$ cat config.mk
export PLATFORM = ihp-sg13g2
export DESIGN_NAME = reg_file_seq_flat
export DESIGN_NICKNAME = d
export VERILOG_FILES = /design/src/rtl/reg_file_seq_if.sv /design/src/rtl/reg_file_seq.sv /design/src/flat_wrapper.sv
export SDC_FILE = /design/constraint.sdc
export NUM_CORES = 1
export LEC_CHECK = 0
export BUFFER_PORTS_ARGS = -buffer_cell sg13g2_buf_2
export CORE_MARGIN = 20
export CORE_UTILIZATION = 52
export CTS_CLUSTER_DIAMETER = 100
export DETAILED_ROUTE_END_ITERATION = 16
export PLACE_DENSITY = 0.88
export SYNTH_ARGS = -nofsm -noshare
export SYNTH_HDL_FRONTEND = slang
export SYNTH_SLANG_ARGS = --single-unit
export TNS_END_PERCENT = 20
$ cat constraint.sdc
create_clock -name clk -period 1.1 [get_ports clk]
set_input_delay 0.165 -clock clk [delete_from_list [all_inputs] [get_ports clk]]
set_output_delay 0.165 -clock clk [all_outputs]
set_load 0.01 [all_outputs]
$ cat src/rtl/reg_file_seq_if.sv
// Port bundle between the operand-fetch/write-back sequencer and its environment:
// instruction handshake, register-file read/write port and ALU start/done port.
interface reg_file_seq_if;
   logic              instr_valid;
   logic              instr_ready;
   logic [8:0]        instr;

   logic              rf_rd_en;
   logic [1:0]        rf_rd0_addr;
   logic [1:0]        rf_rd1_addr;
   logic signed [8:0] rf_rd0_data;
   logic signed [8:0] rf_rd1_data;

   logic              rf_wr_en;
   logic [1:0]        rf_wr_addr;
   logic signed [8:0] rf_wr_data;

   logic [2:0]        alu_op;
   logic signed [8:0] alu_a;
   logic signed [8:0] alu_b;
   logic              alu_start;
   logic              alu_done;
   logic signed [8:0] alu_result;

   // Sequencer side: initiates every register-file and ALU transaction.
   modport master (
      input  instr_valid, instr, rf_rd0_data, rf_rd1_data, alu_done, alu_result,
      output instr_ready, rf_rd_en, rf_rd0_addr, rf_rd1_addr,
             rf_wr_en, rf_wr_addr, rf_wr_data, alu_op, alu_a, alu_b, alu_start
   );

   modport slave (
      output instr_valid, instr, rf_rd0_data, rf_rd1_data, alu_done, alu_result,
      input  instr_ready, rf_rd_en, rf_rd0_addr, rf_rd1_addr,
             rf_wr_en, rf_wr_addr, rf_wr_data, alu_op, alu_a, alu_b, alu_start
   );
endinterface

$ cat src/rtl/reg_file_seq.sv
// Operand-fetch / write-back sequencer for a 4x9-bit register file and an ALU
// with a start/done handshake; one instruction in flight at a time.
module reg_file_seq #(
   parameter int unsigned WATCHDOG_MAX = 255
) (
   input  logic                  clk,
   input  logic                  rst,
   reg_file_seq_if.master        bus,
   output logic                  busy,
   output logic                  err,
   output logic [7:0]            retired
);

   localparam int          DATA_W   = 9;
   localparam logic [2:0]  OP_NOP   = 3'b000;
   localparam logic [2:0]  OP_LI    = 3'b111;
   localparam logic [7:0]  WD_LIMIT = 8'(WATCHDOG_MAX);

   typedef enum logic [2:0] {
      S_IDLE,
      S_READ,
      S_START,
      S_WAIT,
      S_WB
   } state_t;

   function automatic logic signed [DATA_W-1:0] sext_imm(input logic [3:0] imm);
      return {{(DATA_W-4){imm[3]}}, imm};
   endfunction

   state_t                   r_state;
   logic [1:0]               r_rd;
   logic [7:0]               r_wdog;
   logic                     r_busy;
   logic                     r_err;
   logic [7:0]               r_retired;
   logic                     r_rd_en;
   logic [1:0]               r_rd0_addr;
   logic [1:0]               r_rd1_addr;
   logic                     r_wr_en;
   logic [1:0]               r_wr_addr;
   logic signed [DATA_W-1:0] r_wr_data;
   logic [2:0]               r_alu_op;
   logic signed [DATA_W-1:0] r_alu_a;
   logic signed [DATA_W-1:0] r_alu_b;
   logic                     r_alu_start;

   logic [2:0]               w_op;
   logic [1:0]               w_rd;
   logic [1:0]               w_rs;
   logic [1:0]               w_rt;

   assign w_op = bus.instr[8:6];
   assign w_rd = bus.instr[5:4];
   assign w_rs = bus.instr[3:2];
   assign w_rt = bus.instr[1:0];

   always_ff @(posedge clk or negedge rst) begin
      if (!rst) begin
         r_state     <= S_IDLE;
         r_rd        <= '0;
         r_wdog      <= '0;
         r_busy      <= 1'b0;
         r_err       <= 1'b0;
         r_retired   <= '0;
         r_rd_en     <= 1'b0;
         r_rd0_addr  <= '0;
         r_rd1_addr  <= '0;
         r_wr_en     <= 1'b0;
         r_wr_addr   <= '0;
         r_wr_data   <= '0;
         r_alu_op    <= '0;
         r_alu_a     <= '0;
         r_alu_b     <= '0;
         r_alu_start <= 1'b0;
      end else begin
         case (r_state)
            S_IDLE: begin
               if (bus.instr_valid) begin
                  r_alu_op <= w_op;
                  r_rd     <= w_rd;
                  r_busy   <= 1'b1;
                  if (w_op == OP_NOP) begin
                     r_state <= S_WB;
                  end else if (w_op == OP_LI) begin
                     // Immediate is {rs,rt}; it goes straight to write-back.
                     r_state   <= S_WB;
                     r_wr_en   <= 1'b1;
                     r_wr_addr <= w_rd;
                     r_wr_data <= sext_imm(bus.instr[3:0]);
                  end else begin
                     r_state    <= S_READ;
                     r_rd_en    <= 1'b1;
                     r_rd0_addr <= w_rs;
                     r_rd1_addr <= w_rt;
                  end
               end
            end
            S_READ: begin
               // Operands are frozen here, so rd aliasing rs/rt sees the old value.
               r_alu_a     <= bus.rf_rd0_data;
               r_alu_b     <= bus.rf_rd1_data;
               r_rd_en     <= 1'b0;
               r_alu_start <= 1'b1;
               r_state     <= S_START;
            end
            S_START: begin
               r_alu_start <= 1'b0;
               r_wdog      <= '0;
               r_state     <= S_WAIT;
            end
            S_WAIT: begin
               if (bus.alu_done) begin
                  r_wr_en   <= 1'b1;
                  r_wr_addr <= r_rd;
                  r_wr_data <= bus.alu_result;
                  r_state   <= S_WB;
               end else if (r_wdog == WD_LIMIT) begin
                  r_err   <= 1'b1;
                  r_busy  <= 1'b0;
                  r_state <= S_IDLE;
               end else begin
                  r_wdog <= r_wdog + 8'd1;
               end
            end
            S_WB: begin
               r_wr_en   <= 1'b0;
               r_retired <= r_retired + 8'd1;
               r_busy    <= 1'b0;
               r_state   <= S_IDLE;
            end
            default: begin
               r_state <= S_IDLE;
            end
         endcase
      end
   end

   // Not ready while reset is held, ready in the first cycle after release.
   assign bus.instr_ready = (r_state == S_IDLE) && rst;
   assign bus.rf_rd_en    = r_rd_en;
   assign bus.rf_rd0_addr = r_rd0_addr;
   assign bus.rf_rd1_addr = r_rd1_addr;
   assign bus.rf_wr_en    = r_wr_en;
   assign bus.rf_wr_addr  = r_wr_addr;
   assign bus.rf_wr_data  = r_wr_data;
   assign bus.alu_op      = r_alu_op;
   assign bus.alu_a       = r_alu_a;
   assign bus.alu_b       = r_alu_b;
   assign bus.alu_start   = r_alu_start;

   assign busy    = r_busy;
   assign err     = r_err;
   assign retired = r_retired;

endmodule

$ cat src/flat_wrapper.sv
// flat-port wrapper written by rule: the top's interface ports become plain ports
module reg_file_seq_flat 
#(
   parameter int unsigned WATCHDOG_MAX = 255
)
  (clk, rst, busy, err, retired, bus_instr_valid, bus_instr, bus_rf_rd0_data, bus_rf_rd1_data, bus_alu_done, bus_alu_result, bus_instr_ready, bus_rf_rd_en, bus_rf_rd0_addr, bus_rf_rd1_addr, bus_rf_wr_en, bus_rf_wr_addr, bus_rf_wr_data, bus_alu_op, bus_alu_a, bus_alu_b, bus_alu_start);
  reg_file_seq_if bus_i ();
  input  logic clk;
  input  logic rst;
  output logic busy;
  output logic err;
  output logic [7:0] retired;
  input wire logic [$bits(bus_i.instr_valid)-1:0] bus_instr_valid;
  input wire logic [$bits(bus_i.instr)-1:0] bus_instr;
  input wire logic [$bits(bus_i.rf_rd0_data)-1:0] bus_rf_rd0_data;
  input wire logic [$bits(bus_i.rf_rd1_data)-1:0] bus_rf_rd1_data;
  input wire logic [$bits(bus_i.alu_done)-1:0] bus_alu_done;
  input wire logic [$bits(bus_i.alu_result)-1:0] bus_alu_result;
  output wire logic [$bits(bus_i.instr_ready)-1:0] bus_instr_ready;
  output wire logic [$bits(bus_i.rf_rd_en)-1:0] bus_rf_rd_en;
  output wire logic [$bits(bus_i.rf_rd0_addr)-1:0] bus_rf_rd0_addr;
  output wire logic [$bits(bus_i.rf_rd1_addr)-1:0] bus_rf_rd1_addr;
  output wire logic [$bits(bus_i.rf_wr_en)-1:0] bus_rf_wr_en;
  output wire logic [$bits(bus_i.rf_wr_addr)-1:0] bus_rf_wr_addr;
  output wire logic [$bits(bus_i.rf_wr_data)-1:0] bus_rf_wr_data;
  output wire logic [$bits(bus_i.alu_op)-1:0] bus_alu_op;
  output wire logic [$bits(bus_i.alu_a)-1:0] bus_alu_a;
  output wire logic [$bits(bus_i.alu_b)-1:0] bus_alu_b;
  output wire logic [$bits(bus_i.alu_start)-1:0] bus_alu_start;
  assign bus_i.instr_valid = bus_instr_valid;
  assign bus_i.instr = bus_instr;
  assign bus_i.rf_rd0_data = bus_rf_rd0_data;
  assign bus_i.rf_rd1_data = bus_rf_rd1_data;
  assign bus_i.alu_done = bus_alu_done;
  assign bus_i.alu_result = bus_alu_result;
  assign bus_instr_ready = bus_i.instr_ready;
  assign bus_rf_rd_en = bus_i.rf_rd_en;
  assign bus_rf_rd0_addr = bus_i.rf_rd0_addr;
  assign bus_rf_rd1_addr = bus_i.rf_rd1_addr;
  assign bus_rf_wr_en = bus_i.rf_wr_en;
  assign bus_rf_wr_addr = bus_i.rf_wr_addr;
  assign bus_rf_wr_data = bus_i.rf_wr_data;
  assign bus_alu_op = bus_i.alu_op;
  assign bus_alu_a = bus_i.alu_a;
  assign bus_alu_b = bus_i.alu_b;
  assign bus_alu_start = bus_i.alu_start;
  reg_file_seq #(.WATCHDOG_MAX(WATCHDOG_MAX)) u_core (.clk(clk), .rst(rst), .bus(bus_i), .busy(busy), .err(err), .retired(retired));
endmodule
==> impl_summary.md, run 1 <==
Worst hold path
The path class of the tightest hold or removal check is input pin to flop.

Layout
The filler cell count in the final layout is 410. The number of cells in the finished layout apart from fillers is 356. The antenna diode count is 0.

From synthesis to final layout, the design area changed by 25.9%. The fraction of layout cells with a size suffix above 1 is 34.3%. The total number of nets in the final design is 396.

Synth
Synthesis handed over a netlist of 228 instances. The average cell area after synthesis is 22.2 um^2. The number of different library cells used by synthesis comes to 30. In this run the cell area of the synthesized design comes to 0.00507 mm^2. The post-synthesis sequential element count is 62. The net count after synthesis is between 200 and 300. For this run, the number of Yosys warnings is 1. The sequential share of the synthesized area is 60.0%.

Global routing
The via count of the first global-routing pass came to roughly 2200. The number of antenna violations at the first check in global routing is 0. The first global-routing pass estimated ~15 mm of wire. The global-route total usage across every layer is 7.30%. The pin count of the biggest net entering global routing is 17.

Global routing finished with a remaining overflow of 0.

STA
The count of final hold-check violations was 0. Static timing analysis puts the maximum clock frequency at 948 MHz. The worst relative slew slack is 88.4%. The max-fanout violation count is 1. Setup repair after global routing could not meet its margin everywhere. Setup violations remaining at the end of the flow were counted as 0. The total negative setup slack is 0 ns. The number of max-slew violations in the final report came to 0. The final period utilization is around 96%. Between clock sinks in the finished design, the worst skew comes to 0.00449 ns. The minimum clock period is 1.06 ns. The actual transition at the worst max-transition pin is 0.291 ns.

Floorplan
The number of I/O pins is 90. The die covers 0.0192 mm^2. The die extent in y is between 100 and 150 um. The number of placement rows is 25.

The total area inside the core boundary comes to 0.00930 mm^2. The initial utilization of the core area, before any placement, comes to a little over half. The width of the chip is 139 um.

The number of well taps is 0.

Clock tree
Buffers inserted to repair hold after CTS numbered 0. The total clock sinks is between 60 and 70. The cell chosen for the clock root is buf_4. The number of buffers on the longest clock path is 2.

The clock tree from TritonCTS is built. The source-to-sink clock delay at the later pin of the worst-skew pair is between 0.3 and 0.4 ns. Clock-pin slew was measured on the worst setup and hold paths at 0.03 ns. In this run, CTS created clock tree buffers numbering 17. The H-tree depth reported by CTS is 4.

Worst setup path
The critical path is of the flop to primary output type. The sort of element at the end of the critical path is a primary output. The highest fanout seen on the critical path is 6. At the worst endpoint, the required time is 0.94 ns.

For the worst setup path, the data arrival time is 0.89 ns. The sort of element at the start of the critical path is a flop.

Detailed routing
The remaining routing DRC violations is 0. Detailed routing inserted a total of 2058 vias. The via density per instance is 5.78. The routed wire length is between 10 and 15 mm. The average detailed-routed wire length per instance is 28.1 um. The antenna violation net count after detailed routing is 0. The first TritonRoute pass finished after 4 iterations. The DRC violation total after the first TritonRoute iteration is 101.

Place
The number of buffer cells added on primary ports is 89. The global placement routability congestion is 0.554. Once placement completed, the tool counted placed cells totaling 335. The detailed-placement wirelength estimate is 7.99 mm.

Run status
The final reports fail on max-fanout violations. The run finished, with violations left.

Power and ir drop
Dividing total power by cell area gives a power density of roughly 1400 mW/mm^2. The analysis attributes to cell leakage a power of approximately 230 nW. The peak ir drop on the vdd network is around 0.0092 V.

Run
The number of violations of the max-capacitance limit is 0.
-- path summary, 6_finish.rpt --
check                           slack [ns]          startpoint  depth (start not counted)                   endpoint
worst max-delay path                  0.04   u_core.r_state[2]                          3            bus_instr_ready
worst min-delay path                  0.02  bus_rf_rd1_data[1]                          2        u_core.bus.alu_b[1]
worst max register to register        0.07   u_core.r_state[2]                          5  u_core.bus.rf_rd0_addr[0]
worst min register to register        0.28   u_core.retired[7]                          1          u_core.retired[7]
max in group asynchronous             0.62                 rst                          3   u_core.bus.rf_wr_data[7]
min in group asynchronous             0.07                 rst                          1   u_core.bus.rf_wr_data[6]
-- sequential cells by signal (all words and copies together) (netlist names) --
register	flops
u_core.bus.alu_b	9
u_core.r_state	3
u_core.bus.alu_start	1
u_core.bus.alu_a	9
u_core.bus.rf_rd0_addr	2
u_core.r_wdog	8
u_core.bus.alu_op	3
u_core.bus.rf_wr_en	1
u_core.r_rd	2
u_core.bus.rf_rd1_addr	2
u_core.bus.rf_wr_data	9
u_core.bus.rf_wr_addr	2
u_core.bus.rf_rd_en	1
u_core.busy	1
u_core.retired	8
u_core.err	1
-- worst max-delay path, cell delays in order, from the launching register on --
cell	delay (ns)
dfrbpq_2	0.21
or2_1	0.14
nor3_2	0.10
buf_2	0.11
-- report_power, final --
part / total (mW) / internal, mW / switching (mW)
logic: 2.39 / 1.32 / 1.07
registers: 4.66 / 4.30 / 0.363
clock network: 1.71 / 1.10 / 0.615
-- layer usage --
metal	share of wire [%]	track usage, %	wire length [um]
Metal4	1.1	0	113
Metal3	42	11.4	4250
Metal2	56	18.7	5650
Metal5	0	0	0
-- what timing repair did --
| action | in CTS | in global routing |
|---|---|---|
| pin swaps | 1 | 2 |
| setup endpoints to repair | 1 | 16 |
| setup buffers | 1 | 1 |
| resized for setup | 1 | 3 |
-- kinds of logic (layout without fill, tap and decap cells) --
group / after synthesis / after routing / synth area share, %
muxes: 44 / 44 / 15.8
buffers and inverters: 17 / 145 / 3.51
DFF: 62 / 62 / 60.0
xor gates and xnor gates: 8 / 8 / 2.29
AOI/OAI and AO/OA: 22 / 22 / 4.80
and+or+nand+nor: 75 / 75 / 13.7
-- layout by cell type, fill, tap and decap left out, types with 7 or more instances in the layout --
master | synthesis | final
buf_2 | 2 | 98
dfrbpq_1 | 62 | 60
mux2_1 | 44 | 44
buf_1 | 3 | 20
nor2_1 | 17 | 17
buf_8 | 4 | 16
nand2_1 | 13 | 13
inv_1 | 8 | 10
nor3_1 | 10 | 9
or2_1 | 7 | 7
a21oi_1 | 7 | 7
a21o_1 | 7 | 7
-- per-stage QoR --
stage / total power [mW] / setup WS [ns] / utilization, % / cell area [um^2] / hold slack [ns]
finish: 8.76 / 0.0447 / 68.6 / 6380 / 0.0237
global placement: 6.96 / 0.0969 / 64.0 / 5950 / 0.276
detailed placement: 7.06 / 0.0325 / 64.0 / 5950 / 0.279
floorplan: 6.11 / 0.0556 / - / 5070 / 0.262
global route: 9.13 / -0.00446 / 68.6 / 6380 / 0.000417
CTS: 8.82 / 0.00791 / 68.5 / 6370 / 0.0107
-- synth_stat cells (all sizes together) --
cell    number  area share, %
a21o         7            1.8
a22oi        1           0.21
xor2         4            1.1
and2         3           0.57
xnor2        4            1.1
nor4         6            1.7
nor2        17            2.4
and4         1           0.29
dfrbpq      62             60
nand3        4           0.72
or2          7            1.3
a21oi        7            1.3
nand2b       3           0.54
o21ai        4           0.72
nor3        10            1.8
a221oi       3           0.86
and3         2           0.50
buf          9            2.7
nor2b        4           0.79
nand4        1           0.21
mux2        44             16
inv          8           0.86
nand2       13            1.9
nand3b       3           0.75
or3          1           0.25
-- layout make-up --
type                       count  area (um^2)  area share (%)
clock buffer                  17          392            6.14
clock inverter                 2         10.9           0.171
inverter                       8         43.5           0.683
multi-input combinational    149         1860            29.1
sequential                    62         3040            47.7
timing repair buffer         118         1030            16.2
No activity file was read; power rests on OpenSTA's default activity.
==> run 2: changes to the inputs <==
CORE_UTILIZATION = 56   (was 52)
PLACE_DENSITY = 0.94   (was 0.88)
clock period = 1.3 ns   (was 1.1 ns; I/O delays follow)
==> impl_summary.md, run 2 (same netlist as run 1, synthesis figures left out) <==
STA
The worst pin sits at a relative slew slack of 86.7%. The total negative setup slack is 0 ns. The smallest clock period supported by the final layout is computed as roughly 1.2 ns. The clock tree skew after final layout is 0.00287 ns. Dividing the final minimum period by the clock period gives 91.8%. Setup violations remaining at the end of the flow were counted as 0. Based on the critical path, the design can be clocked at up to 838 MHz. Setup repair after global routing left no endpoint under its margin.

Final hold analysis gives a worst-case slack of between 0.05 and 0.06 ns. The number of max-slew violations in the final report is 0. The count of final hold-check violations is 0. For the pin with the worst max-slew slack, the measured transition is about 0.33 ns. Setup slack closes at 0.107 ns. The max-fanout violation count is 1.

Power and ir drop
The completed layout was analyzed and its total power is 7.38 mW. IR analysis of the VDD net gives a maximum drop of 0.00873 V. The static leakage power is just under 200 nW. In this run the power density over the cells is 1170 mW/mm^2.

Clock tree
After clock tree synthesis, the clock-pin slew on the worst setup and hold paths is around 0.030 ns. The cell sitting at the root of the clock tree is a buf_4. The TritonCTS buffer count is 17. The buffer count from post-CTS setup fixing is 0. The total of cells resized after clock tree synthesis is 0.

Clock latency on the worst-skew pair, taken at its later pin, is 0.33 ns. The H-tree depth reported by CTS is 4. The hold buffer count at CTS is 0. Counting every sink on the clock net gives 62. The clock tree from TritonCTS is built. The number of buffers on the longest clock path is 2.

Global routing
Global routing consumed, over all layers together, 8.17% of the routing resources. Global routing finished with a remaining overflow of 0. The pin count of the biggest net entering global routing is 17. The first-pass GRT wire length is 15.7 mm. The via count of the first global-routing pass is 2152.

The number of antenna violations at the first check in global routing is 0.

Detailed routing
The routed wire length is 10.6 mm. For this block, the via count after detailed routing is 2076. Dividing the detail-routed wire length by the instance count gives 30.7 um. Dividing the detail-routed via count by the number of cells gives approximately 6. For this block, the initial DRC count from the detailed router was about 150. The first-pass detailed-route iteration total is 4. After detailed routing, the number of remaining DRC violations is 0. Once detail routing completed, the nets flagged for antenna violations numbered 0.

Floorplan
The die footprint is 0.0183 mm^2. The number of well taps is 0. During I/O placement, the number of pins put on the boundary was 90. The width of the chip is 135 um. The initial standard-cell utilization of the core is 59.1%. The die extent in y is 135 um. The total area inside the core boundary comes to approximately 0.0086 mm^2. Row generation in the floorplan step produced 24 rows.

Worst hold path
The startpoint identified for the worst hold timing path is bus_rf_rd1_data[1]. The count of cells along the worst hold path is 2. The path class of the lowest-slack min-delay path is input pin to flop. The worst hold path terminates at u_core.bus.alu_b[1].

Layout
Cells with a size suffix above 1 make up 32.4% of the layout. Fill cells in the final layout number 344. In the layout the commonest cells are buf_2 (91), dfrbpq_1 (62), mux2_1 (44). The number of cells in the finished layout apart from fillers is 346. Leaving out fill and tap cells, the most frequent cell in the layout is buf_2. The final design instance area without fill is roughly 0.0063 mm^2.

Compared with the post-synthesis result, the final layout area differs by 24.0%. The post-layout utilization of the core is 73.2%. After the last flow step, the layout net total stands at about 390.

The number of antenna diodes in the final layout is 0.

Run status
The final reports fail on max-fanout violations. The run finished, with violations left.

Worst setup path
The endpoint required time on the critical path is 1.50 ns. The sort of element at the end of the critical path is a flop. The setup slack of the most critical reg-to-reg path is 0.11 ns.

The capturing point of the worst reg2reg path is u_core.r_wdog[5]. The endpoint arrival time on the critical path is 1.39 ns. The startpoint of the worst register-to-register path is u_core.r_state[1]. The highest fanout seen on the critical path is 8.

The kind of critical path is flop to flop. The worst reg-to-reg path cell count is 5. The sort of element at the start of the critical path is a flop.

Place
Timing analysis after detailed placement gives a worst setup slack of between 0.1 and 0.15 ns. The instance area after placement is 0.00588 mm^2. The placed instance count is 327. Input and output buffers added on the ports amount to 89.

The HPWL after detailed placement is about 8.3 mm. The global placement routability congestion is 0.486.

Run
The number of violations of the max-capacitance limit is 0.
run 2: changes by cell type in the layout (fill, tap and decap cells not counted):
| cell | before | now |
|---|---|---|
| dfrbpq_2 | 2 | 0 |
| nor3_2 | 1 | 0 |
| dfrbpq_1 | 60 | 62 |
| nor3_1 | 9 | 10 |
| buf_2 | 98 | 91 |
| buf_1 | 20 | 17 |
run 2: layer usage:
| metal | global-route usage (%) | routed length [um] | up-vias |
|---|---|---|---|
| Metal5 | 0 | 0 | - |
| Metal3 | 11.5 | 4150 | 43 |
| Metal2 | 22.6 | 6220 | 952 |
| Metal1 | - | - | 1081 |
| Metal4 | 0 | 255 | 0 |
run 2: worst max-delay path by stage:
stage / startpoint / to / slack (ns) / cells past startpoint
after floorplan: u_core.r_state[1] / u_core.bus.rf_wr_addr[0] / 0.26 / 7
after global placement: u_core.r_state[2] / u_core.r_wdog[5] / 0.16 / 5
after detailed placement: u_core.r_state[1] / u_core.r_wdog[5] / 0.13 / 5
after CTS: u_core.r_state[1] / u_core.r_wdog[5] / 0.11 / 5
after global routing: u_core.r_state[2] / u_core.r_wdog[5] / 0.02 / 5
final: u_core.r_state[1] / u_core.r_wdog[5] / 0.11 / 5
run 2: final cells by class:
type	count	area, um^2	area share [%]
sequential	62	3040	48.3
inverter	8	43.5	0.693
clock buffer	17	392	6.24
timing repair buffer	108	949	15.1
multi-input combinational	149	1850	29.5
clock inverter	2	10.9	0.173
run 2: worst max-delay path: stages, from the launching register on:
cell and delay, ns:
dfrbpq_1 0.19, buf_1 0.16, nand2b_1 0.22, nor4_1 0.21
mux2_1 0.21, nor2b_1 0.08
run 2: report_power, final:
group          switching [mW]  internal [mW]  total (mW)
combinational           0.919           1.07        1.99
sequential              0.306           3.63        3.94
clock                   0.521          0.929        1.45
